File: config.mk
export PLATFORM = ihp-sg13g2
export DESIGN_NAME = seg7_capture
export DESIGN_NICKNAME = d
export VERILOG_FILES = /design/src/rtl/seg7_capture.sv
export SDC_FILE = /design/constraint.sdc
export NUM_CORES = 1
export LEC_CHECK = 0
export BUFFER_PORTS_ARGS = -buffer_cell sg13g2_buf_2
export CAP_MARGIN = 20
export CORE_MARGIN = 22
export CORE_UTILIZATION = 50
export CTS_CLUSTER_DIAMETER = 30
export DETAILED_ROUTE_END_ITERATION = 6
export PLACE_DENSITY = 0.73
export SLEW_MARGIN = 20
export SYNTH_ARGS = -nofsm -noshare
export SYNTH_HDL_FRONTEND = slang
export SYNTH_SLANG_ARGS = --single-unit
File: constraint.sdc
create_clock -name clk_i -period 1.55 [get_ports clk_i]
set_input_delay 0.0775 -clock clk_i [delete_from_list [all_inputs] [get_ports clk_i]]
set_output_delay 0.0775 -clock clk_i [all_outputs]
set_load 0.05 [all_outputs]
File: src/rtl/seg7_capture.sv
// Snoops a multiplexed 4-digit 7-segment bus and recovers the BCD value shown on each digit.
// A pattern is accepted once it has been sampled unchanged for STABLE_CYCLES consecutive cycles.
module seg7_capture #(
  parameter int STABLE_CYCLES = 4,
  parameter int CNT_W         = 8
) (
  input  logic       clk_i,
  input  logic       rst_i,
  input  logic       a_i,
  input  logic       b_i,
  input  logic       c_i,
  input  logic       d_i,
  input  logic       e_i,
  input  logic       f_i,
  input  logic       g_i,
  input  logic [3:0] an_i,
  input  logic       clr_err_i,
  output logic [3:0] digit0_o,
  output logic [3:0] digit1_o,
  output logic [3:0] digit2_o,
  output logic [3:0] digit3_o,
  output logic [3:0] blank_o,
  output logic [3:0] err_flags_o,
  output logic       seg_err_o,
  output logic       frame_valid_o
);

  localparam logic [CNT_W:0] STABLE_L = (CNT_W+1)'(STABLE_CYCLES);

  logic [10:0]      sample_q, prev_q;
  logic [CNT_W-1:0] cnt_q, cnt_d;
  logic [CNT_W:0]   run_len;
  logic             accept, acc_valid;
  logic [3:0]       an_w;
  logic [6:0]       seg_w;
  logic             an_onehot;
  logic [3:0]       dec_val;
  logic             dec_blank, dec_err;
  logic [3:0]       seen_q, seen_d, seen_hit;
  logic             seg_err_q, seg_err_d, frame_valid_q, frame_valid_d;
  logic [3:0]       digit_w [4];

  assign an_w  = sample_q[10:7];
  assign seg_w = sample_q[6:0];

  // run_len is how many consecutive samples (including the current one) equal sample_q
  always_comb begin
    run_len   = (sample_q == prev_q) ? ({1'b0, cnt_q} + 1'b1) : (CNT_W+1)'(1);
    cnt_d     = (run_len > STABLE_L) ? STABLE_L[CNT_W-1:0] : run_len[CNT_W-1:0];
    accept    = (run_len == STABLE_L);
    an_onehot = (an_w != 4'd0) && ((an_w & (an_w - 4'd1)) == 4'd0);
    acc_valid = accept && an_onehot;
  end

  always_comb begin
    dec_val = 4'hE;
    case (seg_w)
      7'h7E: dec_val = 4'd0;
      7'h30: dec_val = 4'd1;
      7'h6D: dec_val = 4'd2;
      7'h79: dec_val = 4'd3;
      7'h33: dec_val = 4'd4;
      7'h5B: dec_val = 4'd5;
      7'h5F: dec_val = 4'd6;
      7'h70: dec_val = 4'd7;
      7'h7F: dec_val = 4'd8;
      7'h7B: dec_val = 4'd9;
      7'h00: dec_val = 4'hF;
      default: dec_val = 4'hE;
    endcase
    dec_blank = (seg_w == 7'h00);
    dec_err   = (dec_val == 4'hE);
  end

  always_comb begin
    seen_hit      = seen_q | an_w;
    seen_d        = seen_q;
    frame_valid_d = 1'b0;
    seg_err_d     = acc_valid && dec_err;
    if (acc_valid) begin
      if (seen_hit == 4'b1111) begin
        frame_valid_d = 1'b1;
        seen_d        = 4'b0000;
      end else begin
        seen_d = seen_hit;
      end
    end
  end

  always_ff @(posedge clk_i) begin
    if (rst_i) begin
      sample_q      <= '0;
      prev_q        <= '0;
      cnt_q         <= '0;
      seen_q        <= '0;
      seg_err_q     <= 1'b0;
      frame_valid_q <= 1'b0;
    end else begin
      sample_q      <= {an_i, a_i, b_i, c_i, d_i, e_i, f_i, g_i};
      prev_q        <= sample_q;
      cnt_q         <= cnt_d;
      seen_q        <= seen_d;
      seg_err_q     <= seg_err_d;
      frame_valid_q <= frame_valid_d;
    end
  end

  for (genvar gi = 0; gi < 4; gi++) begin : g_digit
    logic [3:0] val_q;
    logic       blank_q, err_q;
    logic       hit;

    assign hit = acc_valid && an_w[gi];

    // A new error on this digit wins over a coincident clear
    always_ff @(posedge clk_i) begin
      if (rst_i) begin
        val_q   <= 4'hF;
        blank_q <= 1'b1;
        err_q   <= 1'b0;
      end else begin
        if (hit) begin
          val_q   <= dec_val;
          blank_q <= dec_blank;
        end
        if (hit && dec_err)
          err_q <= 1'b1;
        else if (clr_err_i)
          err_q <= 1'b0;
      end
    end

    assign digit_w[gi]     = val_q;
    assign blank_o[gi]     = blank_q;
    assign err_flags_o[gi] = err_q;
  end

  assign digit0_o      = digit_w[0];
  assign digit1_o      = digit_w[1];
  assign digit2_o      = digit_w[2];
  assign digit3_o      = digit_w[3];
  assign seg_err_o     = seg_err_q;
  assign frame_valid_o = frame_valid_q;

endmodule

==> impl_metrics.yaml, run 1 <==
routing:
  vias_per_cell: 5.071
  drt_first_pass_iters: 4
  post_drt_wl_per_cell_um: 20.02
  vias: 2003
  antenna_left: 0
  drtIter0Drc: 115
  routed_wl_mm: 7.907
  drcViolationCount: 0
clock_tree:
  numCtsBuffers: 17
  htree_levels: 4
  cts_tree: "built"
  cts-root-buf: "buf_4"
  cts_resized: 0
  clkLatencyLatePin_ns: 0.33
  cts_sinks: 60
  cts_buffer_depth: 2
  path_clk_slew_ns: 0.03
sta:
  hold_viol: 0
  maxSlewHeadroom_pct: 88.71
  tightest_slew_ns: 0.2830
  rsz0062_at_grt: "false"
  drv_fanout: 1
  finClkSkew_ns: 0.003092
  fmax_mhz: 707.1
  min_period_over_period_pct: 91.24
  setup_tns_ns: 0
  layout_setup_ws_ns: 0.1358
  fin_crit_ns: 1.414
  drv_slew: 0
  setup_viol: 0
global_route:
  grt_pass1_wl_mm: 12.56
  top_usage_layer: "Metal2"
  grtUsagemetal4_pct: 0
  grt_remaining_overflow: 0
  use_metal3_pct: 9.416
  track_usage_pct: 5.821
  antenna_found_initial: 0
  grt_pass1_vias: 2020
  grt_max_degree: 17
  metal2_usage_pct: 14.49
final_layout:
  nNetsFinal: 407
  layout-drive-gt1-share_pct: 14.94
  syn_to_final_growth_pct: 26.78
  final-instance-count-excl-fill: 395
  stdcell_area_um2: 6202
  insertedDiodeCount: 0
  fin_util_pct: 66.69
  fillCellCount: 465
floorplanning:
  fp.dieW_um: 142.9
  io_pins: 40
  core_um2: 9299
  die_h_um: 142.9
  start_util_pct: 52.60
  tap_cells: 0
  num_rows: 25
  dieArea_um2: 20420
logic_synthesis:
  synth.top_cell.area_share_pct: 60.09
  synth_warnings: 1
  synth_ff_type: "dfrbpq_1"
  ys_top_cells_by_area: "dfrbpq_1, a21oi_1, nor2b_1, buf_8, nor3_1"
  synth.most_common_cell: "dfrbpq_1"
  synth_common_cells: "dfrbpq_1, a21oi_1, nor2b_1"
  synth_cell_type_count: 26
  ys_seq_area_share_pct: 60.09
  syn_inst: 258
  synth_seq_cells: 60
  netlist_area_um2: 4892
  syn-mean-instance-area_um2: 18.96
  synth_area_leader_cell: "dfrbpq_1"
min_path:
  holdCritPathClass: "input pin to flop"
  whs_path_depth: 3
critical_path:
  path_class: "flop to flop"
  arrival_ns: 1.62
  reg2reg_depth: 8
  crit_path_end_kind: "flop"
  cp_max_fo: 8
  cp.required_ns: 1.76
  start_kind: "flop"
flow_run:
  cap_violations: 0
outcome:
  status: "finished with violations"
  violations: "fanout limit"
placed_design:
  dp_slack_ns: 0.09682
  placed_cells: 356
  dp_hpwl_mm: 6.086
  port_buffers: 39
  place.gp.congestion: 0.4822
  placed_area_um2: 5519
pwr:
  p_leak_nw: 228.4
  ir_drop_uv: 3285
  powerDensity_nw_per_um2: 551.4
## registers in the layout, summed over array words and instances, names as in the netlist, 4 cells and up
| register | count |
|---|---|
| prev_q | 11 |
| digit3_o | 4 |
| sample_q | 11 |
| digit2_o | 4 |
| digit0_o | 4 |
| g_digit.blank_q | 4 |
| digit1_o | 4 |
| cnt_q | 8 |
| g_digit.err_q | 4 |
| seen_q | 4 |
## metal layers
layer   wire, µm  share of wire, %
Metal5         0                 0
Metal4       128               1.6
Metal3      3577                45
Metal2      4201                53
## placed cells by master, fill, tap and decap left out
cell and n:
dfrbpq_1 60, tiehi 60, buf_2 40, a21oi_1 30, nor2b_1 25, nor3_1 23
inv_1 19, buf_1 18, nor2_1 17, buf_8 16, dlygate4sd3_1 15, xnor2_1 12
o21ai_1 10, nand2_1 10, nand3_1 6, a22oi_1 5, tielo 5, nand4_1 4
and3_1 4, and2_1 3, and4_1 3, nor3_2 2, nor4_1 2, or2_1 2
nand2b_1 1, mux2_1 1, xor2_1 1, buf_4 1
## stage by stage
step           hold WS (ns)  total power, mW
2_1_floorplan        0.1676            2.177
3_3_place_gp         0.2313            2.198
5_1_grt              0.2386            3.529
3_5_place_dp         0.2309            2.200
6_report             0.2705            3.420
4_1_cts              0.2564            3.439
## cells by family (layout without fill, tap and decap cells)
kind of cell	after synthesis	in the layout	synth area share (%)
and+or+nand+nor	102	102	19.07
DFF	60	60	60.09
AOI/OAI and AO/OA	45	45	8.528
buffers and inverters	35	109	7.790
xor gates and xnor gates	13	13	3.858
other	2	65	0.2967
muxes	1	1	0.3709
## final timing paths
path	start	slack, ns	to
max reg2reg	sample_q[3]	0.14	g_digit[1].blank_q
min	d_i	0.27	sample_q[3]
max	sample_q[3]	0.14	g_digit[1].blank_q
min reg2reg	g_digit[1].err_q	0.28	g_digit[1].err_q
## critical path, stage by stage (launching register included)
cell and delay, ns:
dfrbpq_1 0.24, xnor2_1 0.12, nand4_1 0.18, nor3_2 0.09
buf_2 0.13, and4_1 0.21, buf_1 0.18, nor3_1 0.07
a21oi_1 0.06
## where the power goes
part	switching [mW]	internal, mW	total, mW
clock network	0.427	0.783	1.21
logic	0.0746	0.0683	0.143
registers	0.0176	2.05	2.07
## layout make-up
cell class | count | area, µm² | share of cell area (%)
tie cells | 65 | 471.7 | 7.607
multi-input cells | 161 | 1557 | 25.10
inverters | 15 | 81.65 | 1.317
repair buffers | 73 | 738.5 | 11.91
clock inverters | 4 | 21.77 | 0.3511
flip-flops and latches | 60 | 2939 | 47.40
clock buffers | 17 | 391.9 | 6.319
## timing repair
action                                  in CTS  in global routing
endpoints found under the hold margin       17                  0
endpoints found under the setup margin       0                  8
setup buffers                                0                  3
hold buffers                                15                  0
No activity file was read; power rests on OpenSTA's default activity.
==> inputs of run 2 (changes only) <==
--- a/config.mk
+++ b/config.mk
@@ -7,7 +7,7 @@
 export LEC_CHECK = 0
 export BUFFER_PORTS_ARGS = -buffer_cell sg13g2_buf_2
 export CAP_MARGIN = 20
-export CORE_MARGIN = 22
+export CORE_MARGIN = 20
 export CORE_UTILIZATION = 50
 export CTS_CLUSTER_DIAMETER = 30
 export DETAILED_ROUTE_END_ITERATION = 6
==> run 2 against run 1 <==
The run still ends with fanout limit unresolved. Count of clock-buffer cells in the layout unchanged. Wire length decreased by 3.3%. Register-to-register slack about the same. Clock power about the same. Sequential share of layout area increased by 0.32 points. Critical path depth decreased by 1. Combinational power decreased by 4%. Via count decreased by 0.70%. Total power about the same. Fmax decreased by 0.98%. Clock skew increased by 0.00068 ns. Critical path type unchanged. Highest routed layer is now Metal5.
==> impl_metrics.yaml, run 2 (synthesis gave the netlist of run 1 again) <==
critical_path:
  critPathSlowestCell: "dfrbpq_1"
  r2r_slack_ns: 0.12
  cp.required_ns: 1.76
  arrival_ns: 1.63
  timing.rr.end: "digit1_o[1]"
  slowest_delay_ns: 0.25
  path_cells: "xnor2_1 -> nand4_1 -> nor3_2 -> and4_1 -> buf_1 -> nor3_1 -> a21oi_1"
  cpLargestDelayFamily: "simple AND/OR/NAND/NOR gates"
  crit_path_end_kind: "flop"
  critPathBufInv: 1
  path_class: "flop to flop"
  r2r_start: "sample_q[6]"
  reg2reg_depth: 7
  start_kind: "flop"
  cp_max_fo: 8
placed_design:
  port_buffers: 39
  place.gp.congestion: 0.4950
  dp_slack_ns: 0.1610
  dp_hpwl_mm: 5.766
pwr:
  p_leak_nw: 234.1
  powerDensity_nw_per_um2: 555.1
  ir_drop_uv: 5150
  fin_total_pwr_mw: 3.419
sta:
  drv_fanout: 1
  fmax_mhz: 700.2
  drv_slew: 0
  min_period_over_period_pct: 92.14
  hold_viol: 0
  tightest_slew_ns: 0.2861
  maxSlewHeadroom_pct: 88.59
  fin_crit_ns: 1.428
  layout_setup_ws_ns: 0.1219
  finClkSkew_ns: 0.003771
  setup_viol: 0
floorplanning:
  dieArea_um2: 19300
  io_pins: 40
  core_um2: 9299
  die_h_um: 138.9
  tap_cells: 0
  start_util_pct: 52.60
  fp.dieW_um: 138.9
  num_rows: 25
global_route:
  grt_pass1_vias: 2007
  grt_pass1_wl_mm: 12.20
  track_usage_pct: 5.769
  grt_remaining_overflow: 0
  antenna_found_initial: 0
  grt_max_degree: 17
routing:
  vias_per_cell: 5.074
  drtIter0Drc: 92
  drcViolationCount: 0
  drt_first_pass_iters: 4
  routed_wl_mm: 7.647
  antenna_left: 0
  vias: 1989
  post_drt_wl_per_cell_um: 19.51
final_layout:
  most-common-layout-cells: "dfrbpq_1, tiehi, buf_2"
  reg_top3: "prev_q: 11 flops, sample_q: 11 flops, cnt_q: 8 flops"
  layout-drive-gt1-share_pct: 14.80
  fin_util_pct: 66.24
  syn_to_final_growth_pct: 25.93
  nNetsFinal: 404
  insertedDiodeCount: 0
clock_tree:
  numCtsBuffers: 17
  path_clk_slew_ns: 0.03
  htree_levels: 4
  cts_sinks: 60
  cts_resized: 0
  cts-root-buf: "buf_4"
  cts_buffer_depth: 2
  cts_tree: "built"
  clkLatencyLatePin_ns: 0.33
outcome:
  status: "finished with violations"
  violations: "fanout limit"
min_path:
  hold_start: "d_i"
  holdCritPathClass: "input pin to flop"
  min_to: "sample_q[3]"
  whs_path_depth: 3
flow_run:
  cap_violations: 0
==> run 2: cell type report <==
class	instances	area [µm²]
sequential	60	2939
multi-input combinational	161	1557
clock inverter	4	21.77
clock buffer	17	391.9
inverter	15	81.65
fill	449	3139
timing repair buffer	70	696.7
tie	65	471.7
==> run 2: repair_timing <==
| action | in CTS | in global routing |
|---|---|---|
| hold endpoints to repair | 17 | 0 |
| setup buffers | 0 | 2 |
| hold buffers | 13 | 0 |
| endpoints found under the setup margin | 0 | 1 |
==> run 2: worst max path at each step <==
stage	start	slack [ns]	cells past startpoint	to
6_report	sample_q[6]	0.12	7	digit1_o[1]
3_5_place_dp	sample_q[2]	0.16	7	digit1_o[1]
2_1_floorplan	sample_q[0]	0.39	8	digit1_o[0]
5_1_grt	sample_q[6]	-0.007	7	digit1_o[1]
3_3_place_gp	sample_q[2]	0.18	7	digit1_o[1]
4_1_cts	sample_q[6]	0.13	7	digit1_o[1]
==> run 2: power by group <==
part	internal (mW)	switching [mW]
combinational	0.0653	0.0718
sequential	2.05	0.0185
clock	0.784	0.431
total	2.90	0.522
==> run 2: worst reg2reg max path, stage by stage, from the launching register on <==
cell      delay [ns]
dfrbpq_1        0.25
xnor2_1         0.13
nand4_1         0.16
nor3_2          0.21
and4_1          0.24
buf_1           0.18
nor3_1          0.07
a21oi_1         0.07
==> run 2: per-layer routing <==
layer | vias to the layer above | wire length (µm) | GRT usage [%]
Metal1 | 1105 | - | -
Metal2 | 844 | 4067 | 14.53
Metal3 | 38 | 3459 | 9.197
Metal4 | 2 | 113 | 0
Metal5 | - | 6 | 0
==> run 2: through the flow <==
step	hold WS (ns)	instance area [µm²]	cells	setup TNS, ns
6_report	0.2703	6160	392	0
5_1_grt	0.2446	6160	392	-0.006665
4_1_cts	0.2573	6145	390	0
3_5_place_dp	0.2314	5519	356	0
3_3_place_gp	0.2302	5519	356	0
2_1_floorplan	0.1676	5349	321	0
